### config.mk
export PLATFORM = asap7
export DESIGN_NAME = gb_cpu_interrupt_ctrl_flat
export DESIGN_NICKNAME = d
export VERILOG_FILES = /design/src/rtl/gb_cpu_common_pkg.sv /design/src/rtl/gb_cpu_interrupt_ctrl_if.sv /design/src/rtl/gb_cpu_irq_priority.sv /design/src/rtl/gb_cpu_interrupt_ctrl.sv /design/src/flat_wrapper.sv
export SDC_FILE = /design/constraint.sdc
export NUM_CORES = 1
export LEC_CHECK = 0
export BUFFER_PORTS_ARGS = -buffer_cell BUFx2_ASAP7_75t_R
export CAP_MARGIN = 10
export CORE_MARGIN = 3
export CORE_UTILIZATION = 48
export CORNER = WC
export DETAILED_ROUTE_END_ITERATION = 7
export GPL_TIMING_DRIVEN = 0
export PLACE_DENSITY_LB_ADDON = 0.08
export SKIP_LAST_GASP = 1
export SYNTH_ARGS = -nofsm -noshare
export SYNTH_HDL_FRONTEND = slang
export SYNTH_SLANG_ARGS = --single-unit
### constraint.sdc
# times in ps, capacitances in fF
create_clock -name clk -period 340 [get_ports clk]
set_input_delay 34 -clock clk [delete_from_list [all_inputs] [get_ports clk]]
set_output_delay 34 -clock clk [all_outputs]
set_load 0.5 [all_outputs]
### src/rtl/gb_cpu_common_pkg.sv
// Shared CPU types and constants used by the interrupt controller.
// Holds state encoding, IRQ bit indices and dispatch sequencing constants.
package gb_cpu_common_pkg;

    typedef enum logic [1:0] {
        INT_RUN,
        INT_HALT,
        INT_DISPATCH
    } int_state_t;

    localparam int IRQ_COUNT  = 5;
    localparam int IRQ_VBLANK = 0;
    localparam int IRQ_LCD    = 1;
    localparam int IRQ_TIMER  = 2;
    localparam int IRQ_SERIAL = 3;
    localparam int IRQ_JOYPAD = 4;

    localparam int DISPATCH_STEPS = 5;

    localparam logic [2:0] STEP_PCL  = 3'd3;
    localparam logic [2:0] STEP_LAST = 3'(DISPATCH_STEPS - 1);

endpackage

### src/rtl/gb_cpu_interrupt_ctrl_if.sv
// Scheduler/register-bus side signals of the interrupt controller.
// master drives requests and strobes, slave is the controller.
interface gb_cpu_interrupt_ctrl_if
    import gb_cpu_common_pkg::*;
#(
    parameter int NUM_IRQ = IRQ_COUNT
) ();

    logic               boundary_i;
    logic [NUM_IRQ-1:0] irq_i;
    logic               ie_wr_i;
    logic               if_wr_i;
    logic [7:0]         reg_wdata_i;
    logic               ei_i;
    logic               di_i;
    logic               reti_i;
    logic               halt_i;
    logic [7:0]         ie_o;
    logic [7:0]         if_o;
    logic               ime_o;
    logic               halted_o;
    logic               halt_bug_o;
    logic               dispatch_o;
    logic [2:0]         dispatch_step_o;
    logic [7:0]         vector_o;

    modport master (
        output boundary_i, irq_i, ie_wr_i, if_wr_i, reg_wdata_i,
        output ei_i, di_i, reti_i, halt_i,
        input  ie_o, if_o, ime_o, halted_o, halt_bug_o,
        input  dispatch_o, dispatch_step_o, vector_o
    );

    modport slave (
        input  boundary_i, irq_i, ie_wr_i, if_wr_i, reg_wdata_i,
        input  ei_i, di_i, reti_i, halt_i,
        output ie_o, if_o, ime_o, halted_o, halt_bug_o,
        output dispatch_o, dispatch_step_o, vector_o
    );

endinterface

### src/rtl/gb_cpu_irq_priority.sv
// Fixed-priority interrupt arbiter: lowest set pending bit wins.
// Purely combinational; produces the bit index and its jump vector.
module gb_cpu_irq_priority #(
    parameter int         NUM_IRQ       = 5,
    parameter logic [7:0] VECTOR_BASE   = 8'h40,
    parameter logic [7:0] VECTOR_STRIDE = 8'd8
) (
    input  logic [NUM_IRQ-1:0] pending,
    output logic               valid,
    output logic [2:0]         idx,
    output logic [7:0]         vector
);

    always_comb begin
        idx = '0;
        for (int i = NUM_IRQ - 1; i >= 0; i--) begin
            if (pending[i]) idx = 3'(i);
        end
    end

    assign valid  = |pending;
    assign vector = VECTOR_BASE + VECTOR_STRIDE * {5'd0, idx};

endmodule

### src/rtl/gb_cpu_interrupt_ctrl.sv
// IE/IF/IME ownership, EI delay, HALT and the 5 M-cycle dispatch.
// Runs on the M-clock and overrides the scheduler while dispatching.
module gb_cpu_interrupt_ctrl
    import gb_cpu_common_pkg::*;
#(
    parameter int         NUM_IRQ       = IRQ_COUNT,
    parameter logic [7:0] VECTOR_BASE   = 8'h40,
    parameter logic [7:0] VECTOR_STRIDE = 8'd8
) (
    input logic                    clk,
    input logic                    reset,
    gb_cpu_interrupt_ctrl_if.slave bus
);

    int_state_t         state_q, state_d;
    logic [2:0]         step_q, step_d;
    logic [7:0]         ie_q;
    logic [NUM_IRQ-1:0] if_q, if_d;
    logic               ime_q, ime_d;
    logic               eip_q, eip_d;
    logic               bug_q, bug_d;
    logic [7:0]         vec_q, vec_d;

    logic [NUM_IRQ-1:0] pending;
    logic               any_pending;
    logic               ime_eff;
    logic               at_pcl;
    logic               take;
    logic               arb_valid;
    logic [2:0]         arb_idx;
    logic [7:0]         arb_vec;
    logic [7:0]         sel_vec;

    assign pending     = ie_q[NUM_IRQ-1:0] & if_q;
    assign any_pending = |pending;
    // IME as seen by this boundary: a maturing EI or RETI counts, DI vetoes
    assign ime_eff     = (ime_q | eip_q | bus.reti_i) & ~bus.di_i;
    assign at_pcl      = (state_q == INT_DISPATCH) && (step_q == STEP_PCL);
    assign sel_vec     = arb_valid ? arb_vec : 8'h00;

    gb_cpu_irq_priority #(
        .NUM_IRQ       (NUM_IRQ),
        .VECTOR_BASE   (VECTOR_BASE),
        .VECTOR_STRIDE (VECTOR_STRIDE)
    ) u_prio (
        .pending (pending),
        .valid   (arb_valid),
        .idx     (arb_idx),
        .vector  (arb_vec)
    );

    always_comb begin
        state_d = state_q;
        step_d  = step_q;
        bug_d   = 1'b0;
        vec_d   = vec_q;
        take    = 1'b0;
        ime_d   = ime_q;
        eip_d   = bus.ei_i | (eip_q & ~bus.boundary_i);
        if (bus.boundary_i && eip_q) ime_d = 1'b1;
        if (bus.reti_i) ime_d = 1'b1;
        if (bus.di_i) begin
            ime_d = 1'b0;
            eip_d = 1'b0;
        end
        unique case (state_q)
            INT_RUN: begin
                if (bus.boundary_i && ime_eff && any_pending) begin
                    state_d = INT_DISPATCH;
                    step_d  = '0;
                    take    = 1'b1;
                end else if (bus.boundary_i && bus.halt_i) begin
                    if (!ime_eff && any_pending) bug_d = 1'b1;
                    else state_d = INT_HALT;
                end
            end
            INT_HALT: begin
                if (any_pending) begin
                    step_d = '0;
                    if (ime_q) begin
                        state_d = INT_DISPATCH;
                        take    = 1'b1;
                    end else begin
                        state_d = INT_RUN;
                    end
                end
            end
            INT_DISPATCH: begin
                step_d = step_q + 3'd1;
                if (at_pcl) vec_d = sel_vec;
                if (step_q == STEP_LAST) begin
                    state_d = INT_RUN;
                    step_d  = '0;
                end
            end
            default: state_d = INT_RUN;
        endcase
        if (take) begin
            ime_d = 1'b0;
            eip_d = 1'b0;
        end
    end

    // request pulses are ORed in last so a same-cycle set always wins
    always_comb begin
        if_d = if_q;
        if (bus.if_wr_i) if_d = bus.reg_wdata_i[NUM_IRQ-1:0];
        if (at_pcl && arb_valid) if_d[arb_idx] = 1'b0;
        if_d = if_d | bus.irq_i;
    end

    always_ff @(posedge clk or posedge reset) begin
        if (reset) begin
            state_q <= INT_RUN;
            step_q  <= '0;
            ie_q    <= '0;
            if_q    <= '0;
            ime_q   <= 1'b0;
            eip_q   <= 1'b0;
            bug_q   <= 1'b0;
            vec_q   <= '0;
        end else begin
            state_q <= state_d;
            step_q  <= step_d;
            if (bus.ie_wr_i) ie_q <= bus.reg_wdata_i;
            if_q    <= if_d;
            ime_q   <= ime_d;
            eip_q   <= eip_d;
            bug_q   <= bug_d;
            vec_q   <= vec_d;
        end
    end

    assign bus.ie_o            = ie_q;
    assign bus.if_o            = {{(8 - NUM_IRQ){1'b1}}, if_q};
    assign bus.ime_o           = ime_q;
    assign bus.halted_o        = (state_q == INT_HALT);
    assign bus.halt_bug_o      = bug_q;
    assign bus.dispatch_o      = (state_q == INT_DISPATCH);
    assign bus.dispatch_step_o = step_q;
    assign bus.vector_o        = at_pcl ? sel_vec : vec_q;

endmodule

### src/flat_wrapper.sv
// flat-port wrapper written by rule: the top's interface ports become plain ports
module gb_cpu_interrupt_ctrl_flat import gb_cpu_common_pkg::*;
#(
    parameter int         NUM_IRQ       = IRQ_COUNT,
    parameter logic [7:0] VECTOR_BASE   = 8'h40,
    parameter logic [7:0] VECTOR_STRIDE = 8'd8
)
  (clk, reset, bus_boundary_i, bus_irq_i, bus_ie_wr_i, bus_if_wr_i, bus_reg_wdata_i, bus_ei_i, bus_di_i, bus_reti_i, bus_halt_i, bus_ie_o, bus_if_o, bus_ime_o, bus_halted_o, bus_halt_bug_o, bus_dispatch_o, bus_dispatch_step_o, bus_vector_o);
  gb_cpu_interrupt_ctrl_if #(.NUM_IRQ(NUM_IRQ)) bus_i ();
  input logic clk;
  input logic reset;
  input wire logic [$bits(bus_i.boundary_i)-1:0] bus_boundary_i;
  input wire logic [$bits(bus_i.irq_i)-1:0] bus_irq_i;
  input wire logic [$bits(bus_i.ie_wr_i)-1:0] bus_ie_wr_i;
  input wire logic [$bits(bus_i.if_wr_i)-1:0] bus_if_wr_i;
  input wire logic [$bits(bus_i.reg_wdata_i)-1:0] bus_reg_wdata_i;
  input wire logic [$bits(bus_i.ei_i)-1:0] bus_ei_i;
  input wire logic [$bits(bus_i.di_i)-1:0] bus_di_i;
  input wire logic [$bits(bus_i.reti_i)-1:0] bus_reti_i;
  input wire logic [$bits(bus_i.halt_i)-1:0] bus_halt_i;
  output wire logic [$bits(bus_i.ie_o)-1:0] bus_ie_o;
  output wire logic [$bits(bus_i.if_o)-1:0] bus_if_o;
  output wire logic [$bits(bus_i.ime_o)-1:0] bus_ime_o;
  output wire logic [$bits(bus_i.halted_o)-1:0] bus_halted_o;
  output wire logic [$bits(bus_i.halt_bug_o)-1:0] bus_halt_bug_o;
  output wire logic [$bits(bus_i.dispatch_o)-1:0] bus_dispatch_o;
  output wire logic [$bits(bus_i.dispatch_step_o)-1:0] bus_dispatch_step_o;
  output wire logic [$bits(bus_i.vector_o)-1:0] bus_vector_o;
  assign bus_i.boundary_i = bus_boundary_i;
  assign bus_i.irq_i = bus_irq_i;
  assign bus_i.ie_wr_i = bus_ie_wr_i;
  assign bus_i.if_wr_i = bus_if_wr_i;
  assign bus_i.reg_wdata_i = bus_reg_wdata_i;
  assign bus_i.ei_i = bus_ei_i;
  assign bus_i.di_i = bus_di_i;
  assign bus_i.reti_i = bus_reti_i;
  assign bus_i.halt_i = bus_halt_i;
  assign bus_ie_o = bus_i.ie_o;
  assign bus_if_o = bus_i.if_o;
  assign bus_ime_o = bus_i.ime_o;
  assign bus_halted_o = bus_i.halted_o;
  assign bus_halt_bug_o = bus_i.halt_bug_o;
  assign bus_dispatch_o = bus_i.dispatch_o;
  assign bus_dispatch_step_o = bus_i.dispatch_step_o;
  assign bus_vector_o = bus_i.vector_o;
  gb_cpu_interrupt_ctrl #(.NUM_IRQ(NUM_IRQ), .VECTOR_BASE(VECTOR_BASE), .VECTOR_STRIDE(VECTOR_STRIDE)) u_core (.clk(clk), .reset(reset), .bus(bus_i));
endmodule
**After elaboration in Yosys (flattened, before gate mapping)**

Index checks and enable logic that the tools add are counted.

- Bits in latches: 0
- Memory bits (writable): 0
- Memories kept: 0
- Input bits: 22
- Output and inout port bits: 31
- Flip-flop bits (word level): 29
- Memory bits (read-only): 0

- Div/mod/pow operators: 0
- Reduce and logical (&&, ||, !) cells: 15
- Equal/unequal tests: 9
- Multiplexer cells: 36
- Add/sub/neg operators: 2
- Bitwise gates (word level): 11
- Multiply operators: 0
- Shifts and indexed selects: 0
- $lt $le $gt $ge: 2

Operator list:

| kind | number |
|---|---|
| 2-to-1 mux 3 bit | 8 |
| 2-to-1 mux 8 bit | 2 |
| 2-to-1 mux 1 bit | 14 |
| 2-to-1 mux 2 bit | 6 |
| AND 5 bit | 2 |
| 2-to-1 mux 5 bit | 2 |
| case mux 3 bit (3 select lines) | 1 |
| adder 7 x 6 -> 8 bit, first input constant | 1 |
| logical AND 1 bit | 8 |
| inequality test 2 x 1 -> 1 bit, second input constant | 3 |
| case mux 2 bit (3 select lines) | 1 |
| NOT 5 bit | 1 |
| bitwise OR 5 bit | 1 |
| OR reduction 5 bit | 1 |
| less-than comparator 3 x 4 -> 1 bit, second input constant | 1 |
| AND reduction 4 bit | 1 |
| nonzero test 4 bit | 1 |
| adder 3 x 1 -> 3 bit, second input constant | 1 |
| demux 1 bit (select 3 bit) | 1 |
| == test 3 x 2 -> 1 bit, second input constant | 1 |
| == test 3 bit, second input constant | 1 |
| greater-or-equal comparator 3 x 1 -> 1 bit, second input constant | 1 |
| inequality test 3 x 1 -> 1 bit, second input constant | 1 |
| inequality test 3 x 2 -> 1 bit, second input constant | 1 |
| other kinds (10) | 14 |

**Logic depth before layout (Yosys ltp)**

Gate-level depths: netlist (run 1).

- Word-level depth: 14
- Depth in mapped cells: 5
- Mapped depth without buffers: 5

**Modules after synthesis**

From an unflattened synthesis (run 1), not the netlist that was laid out.

- Cells, all modules: 214
- Area total of the unflattened synthesis: 26.215 µm²

Modules (own cells, without submodules):

| module | cells each | instances | area an instance (µm²) | seq. area each (µm²) |
|---|---|---|---|---|
| gb_cpu_interrupt_ctrl | 195 | 1 | 24.771 | 10.993 |
| gb_cpu_irq_priority | 19 | 1 | 1.443 | 0.000 |

**Worst setup path before layout (run 1)**

No wires, ideal clock.

- Path type: register to register
- Start point: reg u_core.state_q[1]
- End point: reg u_core.step_q[2], in the netlist u_core.bus.dispatch_step_o[2]
- Buffers on the path: 0
- Stages on the path, launching flop included: 6
- Required time: 302.3 ps
- Clock period less this slack: 382.0 ps
- Slack: -42.0 ps
- Data arrival time: 344.4 ps
- Cell sequence: DFFASRHQNx1 -> INVx3 -> NAND2x1 -> OR4x1 -> OA211x2 -> OAI21x1

- Cells in the longest elaborated chain, start to end: 3
- Elaborated cells between the ends (all ways): 8
- Classes of those cells: eq/ne (4); mux (1); reduce/logical (3)

Ends and longest elaborated chain:

| item | line | source |
|---|---|---|
| from (decl) | gb_cpu_interrupt_ctrl.sv:15 | `int_state_t state_q, state_d;` |
| from (signal assigned) | gb_cpu_interrupt_ctrl.sv:123 | `state_q <= state_d;` |
| == test 2 x 1 -> 1 bit (tied with other cells) | gb_cpu_interrupt_ctrl.sv:66 | `unique case (state_q)` |
| inequality test 2 x 1 -> 1 bit (no line) / nonzero test 3 bit (equally long branches) | -- |  |
| AND reduction 3 bit (no line) | -- |  |
| to (signal assigned) | gb_cpu_interrupt_ctrl.sv:124 | `step_q <= step_d;` |
| to (decl) | gb_cpu_interrupt_ctrl.sv:16 | `logic [2:0] step_q, step_d;` |

Several ways; a longest one is shown, not always the timed one.
A chain may end at the register's enable or synchronous reset.

**Worst setup path after layout (run 1)**

- Start point: reg u_core.state_q[1]
- End point: out bus_vector_o[5]

- Cells in the longest elaborated chain, start to end: 3

Ends and longest elaborated chain:

| item | line | source |
|---|---|---|
| == test 2 bit | gb_cpu_interrupt_ctrl.sv:38 | `assign at_pcl = (state_q == INT_DISPATCH) && (step_q == STEP_PCL);` |
| logical AND 1 bit | gb_cpu_interrupt_ctrl.sv:38 |  |
| 2-to-1 mux 8 bit | gb_cpu_interrupt_ctrl.sv:141 | `assign bus.vector_o = at_pcl ? sel_vec : vec_q;` |
| to (decl) | flat_wrapper.sv:28 | `output wire logic [$bits(bus_i.vector_o)-1:0] bus_vector_o;` |

Every way passes these cells.

==> impl_metrics.json, run 1 <==
{
  "status": "finished with violations",
  "violations": "negative setup slack",
  "rrSetupSlack_ps": -36,
  "holdWs_ps": 3.31,
  "cp-end-kind": "primary output",
  "final_cell_mix": "BUFx2 (98), TIEHIx1 (32), INVx1 (30)",
  "p_sw_share_pct": 36.0,
  "route.m3.wl_microns": 266,
  "num_vias": 2039,
  "final_common_cell": "BUFx2",
  "reg2reg_to": "u_core.if_q[1]$_DFF_PP0_",
  "drt-initial-drc-count": 66,
  "finalSetupViolations": 18,
  "netSwitchingPower_mw": 0.104,
  "total_power_mw": 0.290,
  "path_class": "reg2out",
  "synth_top_cell_area_share_pct": 46.6,
  "reg2reg_depth": 7,
  "dp_worst_setup_slack_ps": -74.7,
  "ys_ff_latch": 29,
  "synth_cells": 176,
  "die_width_microns": 13.0,
  "synth_xor_area_share_pct": 0,
  "cts_buffer_depth": 2,
  "tns_ps": -939,
  "syn_to_final_growth_pct": 47.9,
  "route.m4.wl_microns": 105,
  "final_util_pct": 74.2,
  "ys_top_cells_by_area": "DFFASRHQNx1 (47%), NAND2x1 (7.0%), AO21x1 (6.7%)",
  "synth-simple-area-share_pct": 22.4,
  "h-tree-depth": 2,
  "ant_nets": 0,
  "vdd_drop_max_uv": 1780,
  "io_buffers": 47,
  "clkTransAtPathRegs_ps": 39,
  "grt_max_degree": 17,
  "slew_headroom_pct": 71.0,
  "drv_slew": 0,
  "hold_viol_final": 0,
  "seqPwrFrac_pct": 32.0,
  "rsz0062_at_grt": "yes",
  "core_area_sq_um": 47.0,
  "ios": 53,
  "r2r-start": "u_core.state_q[1]$_DFFE_PP0P_",
  "max_slew.worst_pin.slew_ps": 92.7,
  "crit_arrival_ps": 401,
  "routedWlPerCell_microns": 1.67,
  "grt_pass1_wl_microns": 911,
  "totalWireLength_microns": 605,
  "yosysSeqAreaShare_pct": 46.6,
  "required_ps": 306,
  "finalCriticalPeriod_ps": 435,
  "leakagePower_nw": 372,
  "place_congestion": 0.540,
  "antenna_cells": 0,
  "wirelength_m2_microns": 190,
  "synth_top_cell_by_area": "DFFASRHQNx1",
  "drive_above_1_share_pct": 47.4,
  "die_area_sq_um": 169,
  "initial_core_util_pct": 50.2,
  "avgSynthCellArea_sq_um": 0.134,
  "startpoint_type": "flip-flop",
  "min_to": "u_core.bus.ie_o[1]$_DFFE_PP0P_",
  "grt_usage_pct": 4.29,
  "clockRootBuffer": "BUFx2",
  "fillers": 285,
  "grt_pass1_vias": 1926,
  "path_max_fanout": 4,
  "numCtsBuffers": 5,
  "p_clk_share_pct": 16.0,
  "syn_area_sq_um": 23.6,
  "clk_latency_ps": 73,
  "cap_violations": 0,
  "drc_errors": 0,
  "numClockSinks": 29,
  "cts_tree": "done",
  "p_comb_share_pct": 51.9,
  "dp_hpwl_microns": 456,
  "power_density_mw_per_mm2": 8310,
  "layout_setup_ws_ps": -95.0,
  "final_nets": 334,
  "hold_path_class": "in2reg",
  "min_from": "bus_reg_wdata_i[1]",
  "yosysWarnings": 1,
  "yosys.area_share.adder_pct": 0,
  "p_int_mw": 0.185,
  "die_height_microns": 13.0,
  "num_rows": 25,
  "via_per_inst": 5.63,
  "synth_cell_types": 26,
  "fmax_mhz": 2300,
  "dr.pass1.iters": 4,
  "hold_path_depth": 4,
  "min_period_over_period_pct": 128,
  "grt_overflow": 0,
  "synth_comb_area_leader": "simple AND/OR/NAND/NOR gates",
  "synth_compound_area_share_pct": 21.2,
  "finalClockSkew_ps": 6.29
}
[per-layer routing]
metal	global-route usage, %	part of all wire (%)	vias up
M7	0	0	-
M6	0	0	0
M5	2.01	6.9	0
M4	4.05	17	36
M3	7.95	44	127
M2	7.23	31	1073
M1	-	-	803
[power by group through the flow]
stage          logic (mW)  registers [mW]  clock network (mW)
3_5_place_dp        0.107          0.0985                   0
5_1_grt             0.160          0.0937              0.0505
4_1_cts             0.136          0.0929              0.0475
2_1_floorplan      0.0790          0.0967                   0
6_report            0.150          0.0928              0.0465
3_3_place_gp        0.106          0.0983                   0
[cell families after synthesis]
family / after synthesis
compound gates: 46
buf+inv: 43
other cells: 1
flops: 29
simple gates: 57
[worst max-delay path, stage by stage (launching register included)]
cell,delay [ps]
DFFASRHQNx1,113
INVx3,29
AND5x2,60
NAND2x1,17
OR4x1,62
OAI21x1,16
BUFx3,30
[final cells by class]
type / instances / area [sq um] / share of cell area (%)
buffer: 7 / 0.583 / 1.67
clock buffer: 7 / 0.612 / 1.76
inverter: 35 / 1.65 / 4.72
multi-input combinational: 103 / 10.5 / 30.0
sequential: 29 / 11.0 / 31.5
tap: 50 / 1.46 / 4.18
tie: 32 / 1.40 / 4.01
timing repair buffer: 99 / 7.73 / 22.1
[through the flow]
stage                     instance area [sq um]  instances
after floorplan                            25.1        207
after global placement                     30.0        304
after detailed placement                   30.2        305
after CTS                                  33.7        349
after global routing                       34.9        362
final                                      34.9        362
[what timing repair did]
item,4_1_cts,5_1_grt
endpoints found under the setup margin,24,22
setup buffers,21,13
pin swaps,5,7
hold buffers,16,1
hold endpoints to repair,26,1
gates resized for setup,8,13
[how the worst max path moves through the flow]
stage / startpoint / end / slack [ps] / depth (start not counted)
2_1_floorplan: u_core.state_q[1]$_DFFE_PP0P_ / u_core.bus.dispatch_step_o[2]$_DFFE_PP0P_ / -32 / 5
3_3_place_gp: u_core.state_q[1]$_DFFE_PP0P_ / bus_vector_o[5] / -72 / 6
3_5_place_dp: u_core.state_q[1]$_DFFE_PP0P_ / bus_vector_o[5] / -75 / 6
4_1_cts: u_core.bus.dispatch_step_o[0]$_DFFE_PP0P_ / bus_vector_o[5] / -104 / 6
5_1_grt: u_core.state_q[1]$_DFFE_PP0P_ / bus_vector_o[5] / -111 / 6
6_report: u_core.state_q[1]$_DFFE_PP0P_ / bus_vector_o[5] / -95 / 6
[flip-flops by register name, summed over array words and instances (netlist names)]
signal / count
u_core.bus.ie_o: 8
u_core.bus.dispatch_step_o: 3
u_core.bus.halt_bug_o: 1
u_core.bus.ime_o: 1
u_core.if_q: 5
u_core.vec_q: 8
u_core.eip_q: 1
u_core.state_q: 2
[cells in the mapped netlist]
cell type,instances
AND2x2,4
AND3x1,4
AND4x1,1
AND5x1,1
AND5x2,1
AO21x1,18
AO31x2,1
AO32x1,1
BUFx2,7
BUFx6f,1
DFFASRHQNx1,29
INVx1,32
INVx3,3
NAND2x1,19
NOR2x1,16
OA211x2,3
OA21x2,12
OA222x2,1
OA22x2,1
OA31x2,1
OAI21x1,7
OAI22x1,1
OR2x2,3
OR3x1,5
OR4x1,3
TIEHIx1,1
Note: power is estimated with default switching activity, not from simulation.
==> run 2, diff against run 1 <==
==> constraint.sdc (replaced) <==
# times in ps, capacitances in fF
create_clock -name clk -period 340 [get_ports clk]
set_input_delay 17 -clock clk [delete_from_list [all_inputs] [get_ports clk]]
set_output_delay 17 -clock clk [all_outputs]
set_load 0.5 [all_outputs]
==> run 2 against run 1 <==
Net effect: the flow still finishes with violations (negative setup slack); die area stayed put; count of clock-buffer cells in the layout unchanged; worst hold slack better by 6.2 ps; total power down 2.3%; critical endpoint unchanged; largest power group unchanged.
==> impl_metrics.json, run 2 (synthesized netlist as in run 1, its figures left out) <==
{
  "path_max_fanout": 4,
  "hold_path_class": "in2async",
  "route.m4.wl_microns": 101,
  "drc_errors": 0,
  "cts_buffer_depth": 2,
  "leakagePower_nw": 379,
  "final_common_cell": "BUFx2",
  "route.m3.wl_microns": 265,
  "via_per_inst": 5.53,
  "seqPwrFrac_pct": 32.7,
  "p_clk_share_pct": 16.4,
  "wirelength_m2_microns": 192,
  "rrSetupSlack_ps": -39,
  "dp_hpwl_microns": 456,
  "drv_slew": 0,
  "tns_ps": -733,
  "clk_latency_ps": 73,
  "final_nets": 348,
  "routedWlPerCell_microns": 1.60,
  "vdd_drop_max_uv": 1770,
  "antenna_cells": 0,
  "core_area_sq_um": 47.0,
  "startpoint_type": "flip-flop",
  "drt-initial-drc-count": 53,
  "num_vias": 2080,
  "io_buffers": 47,
  "p_comb_share_pct": 50.9,
  "required_ps": 323,
  "grt_max_degree": 17,
  "netSwitchingPower_mw": 0.102,
  "num_rows": 25,
  "fmax_mhz": 2400,
  "initial_core_util_pct": 50.2,
  "violations": "negative setup slack",
  "path_cells": "INVx3 -> AND5x2 -> NAND2x1 -> OR4x1 -> OAI21x1 -> BUFx3",
  "rsz0062_at_grt": "yes",
  "grt_pass1_vias": 2000,
  "finalSetupViolations": 17,
  "final_cell_mix": "BUFx2 (117), TIEHIx1 (32), INVx1 (30)",
  "h-tree-depth": 2,
  "max_slew.worst_pin.slew_ps": 92.4,
  "finalClockSkew_ps": 6.27,
  "dp.cells": 305,
  "path_class": "reg2out",
  "cp_slowest_cell": "DFFASRHQNx1",
  "numClockSinks": 29,
  "die_area_sq_um": 169,
  "place_congestion": 0.540,
  "status": "finished with violations",
  "ios": 53,
  "p_sw_share_pct": 36.0,
  "min_period_over_period_pct": 123,
  "power_density_mw_per_mm2": 7930,
  "die_height_microns": 13.0,
  "total_power_mw": 0.283,
  "cp-end-kind": "primary output",
  "die_width_microns": 13.0,
  "ant_nets": 0,
  "slowest_delay_ps": 113,
  "hold_viol_final": 0,
  "dr.pass1.iters": 4,
  "cts_tree": "done",
  "grt_pass1_wl_microns": 933,
  "cap_violations": 0,
  "finalCriticalPeriod_ps": 417,
  "totalWireLength_microns": 602,
  "grt_overflow": 0,
  "layout_setup_ws_ps": -77.2,
  "numCtsBuffers": 5,
  "syn_to_final_growth_pct": 51.4,
  "clockRootBuffer": "BUFx2",
  "crit_arrival_ps": 400,
  "stdcell_count": 376,
  "slew_headroom_pct": 71.1,
  "p_int_mw": 0.181,
  "drive_above_1_share_pct": 49.4,
  "grt_usage_pct": 4.36,
  "clkTransAtPathRegs_ps": 40,
  "holdWs_ps": 9.56
}
-- run 2: cell types whose count changed in the layout (fill, tap and decap cells not counted) --
cell,delta
INVx2,-1
NOR2x1,+1
INVx3,+1
NOR2x2,-1
BUFx6f,-1
BUFx3,-3
BUFx4f,-1
BUFx2,+19
-- run 2: final timing paths --
path                                                from                              to  cells after the start
min in group clk                      bus_reg_wdata_i[1]  u_core.bus.ie_o[1]$_DFFE_PP0P_                      5
setup reg to reg           u_core.state_q[1]$_DFFE_PP0P_        u_core.if_q[1]$_DFF_PP0_                      7
setup / recovery           u_core.state_q[1]$_DFFE_PP0P_                 bus_vector_o[5]                      6
hold / removal                                     reset  u_core.bus.ie_o[6]$_DFFE_PP0P_                      4
max in group asynchronous                          reset   u_core.state_q[0]$_DFFE_PP0P_                      5
hold reg to reg              u_core.vec_q[5]$_DFFE_PP0P_     u_core.vec_q[5]$_DFFE_PP0P_                      1
-- run 2: power groups by stage --
stage               Combinational (mW)  Sequential, mW  Clock (mW)
floorplan                       0.0790          0.0967           0
global placement                 0.106          0.0983           0
detailed placement               0.107          0.0985           0
CTS                              0.135          0.0929      0.0475
global route                     0.153          0.0936      0.0505
finish                           0.144          0.0927      0.0464
-- run 2: area by class of cell --
type | count | area [sq um]
Multi-Input combinational cell | 103 | 10.4
Tie cell | 32 | 1.40
Inverter | 35 | 1.66
Tap cell | 50 | 1.46
Fill cell | 290 | 11.3
Sequential cell | 29 | 11.0
Timing Repair Buffer | 113 | 8.59
Buffer | 7 | 0.583
Clock buffer | 7 | 0.612
-- run 2: critical path: cells and delay by family, from the launching register on --
| kind | cells | cell delay, ps |
|---|---|---|
| and+or+nand+nor | 3 | 138 |
| DFF | 1 | 113 |
| AOI/OAI and AO/OA | 1 | 16 |
| buffers and inverters | 2 | 59 |
-- run 2: what timing repair did --
| action | 4_1_cts | 5_1_grt |
|---|---|---|
| endpoints found under the setup margin | 23 | 22 |
| setup buffers | 20 | 12 |
| hold buffers | 33 | 0 |
| resized for setup | 5 | 10 |
| pin swaps | 4 | 5 |
| endpoints found under the hold margin | 28 | 0 |
-- run 2: layer usage --
metal | up-vias | track usage (%) | share of wire [%]
M7 | - | 0 | 0
M6 | 0 | 0 | 0
M5 | 0 | 2.20 | 7.0
M1 | 831 | - | -
M2 | 1094 | 7.67 | 32
M3 | 119 | 7.95 | 44
M4 | 36 | 3.81 | 17
-- run 2: stage by stage --
step	worst slack (ps)	instance area, sq um	utilization [%]
after floorplan	-32.3	25.1	-
after global placement	-55.5	30.0	63.7
final	-77.2	35.7	75.9
after global routing	-93.5	35.7	75.9
after CTS	-87.1	34.8	74.0
after detailed placement	-57.7	30.2	64.2
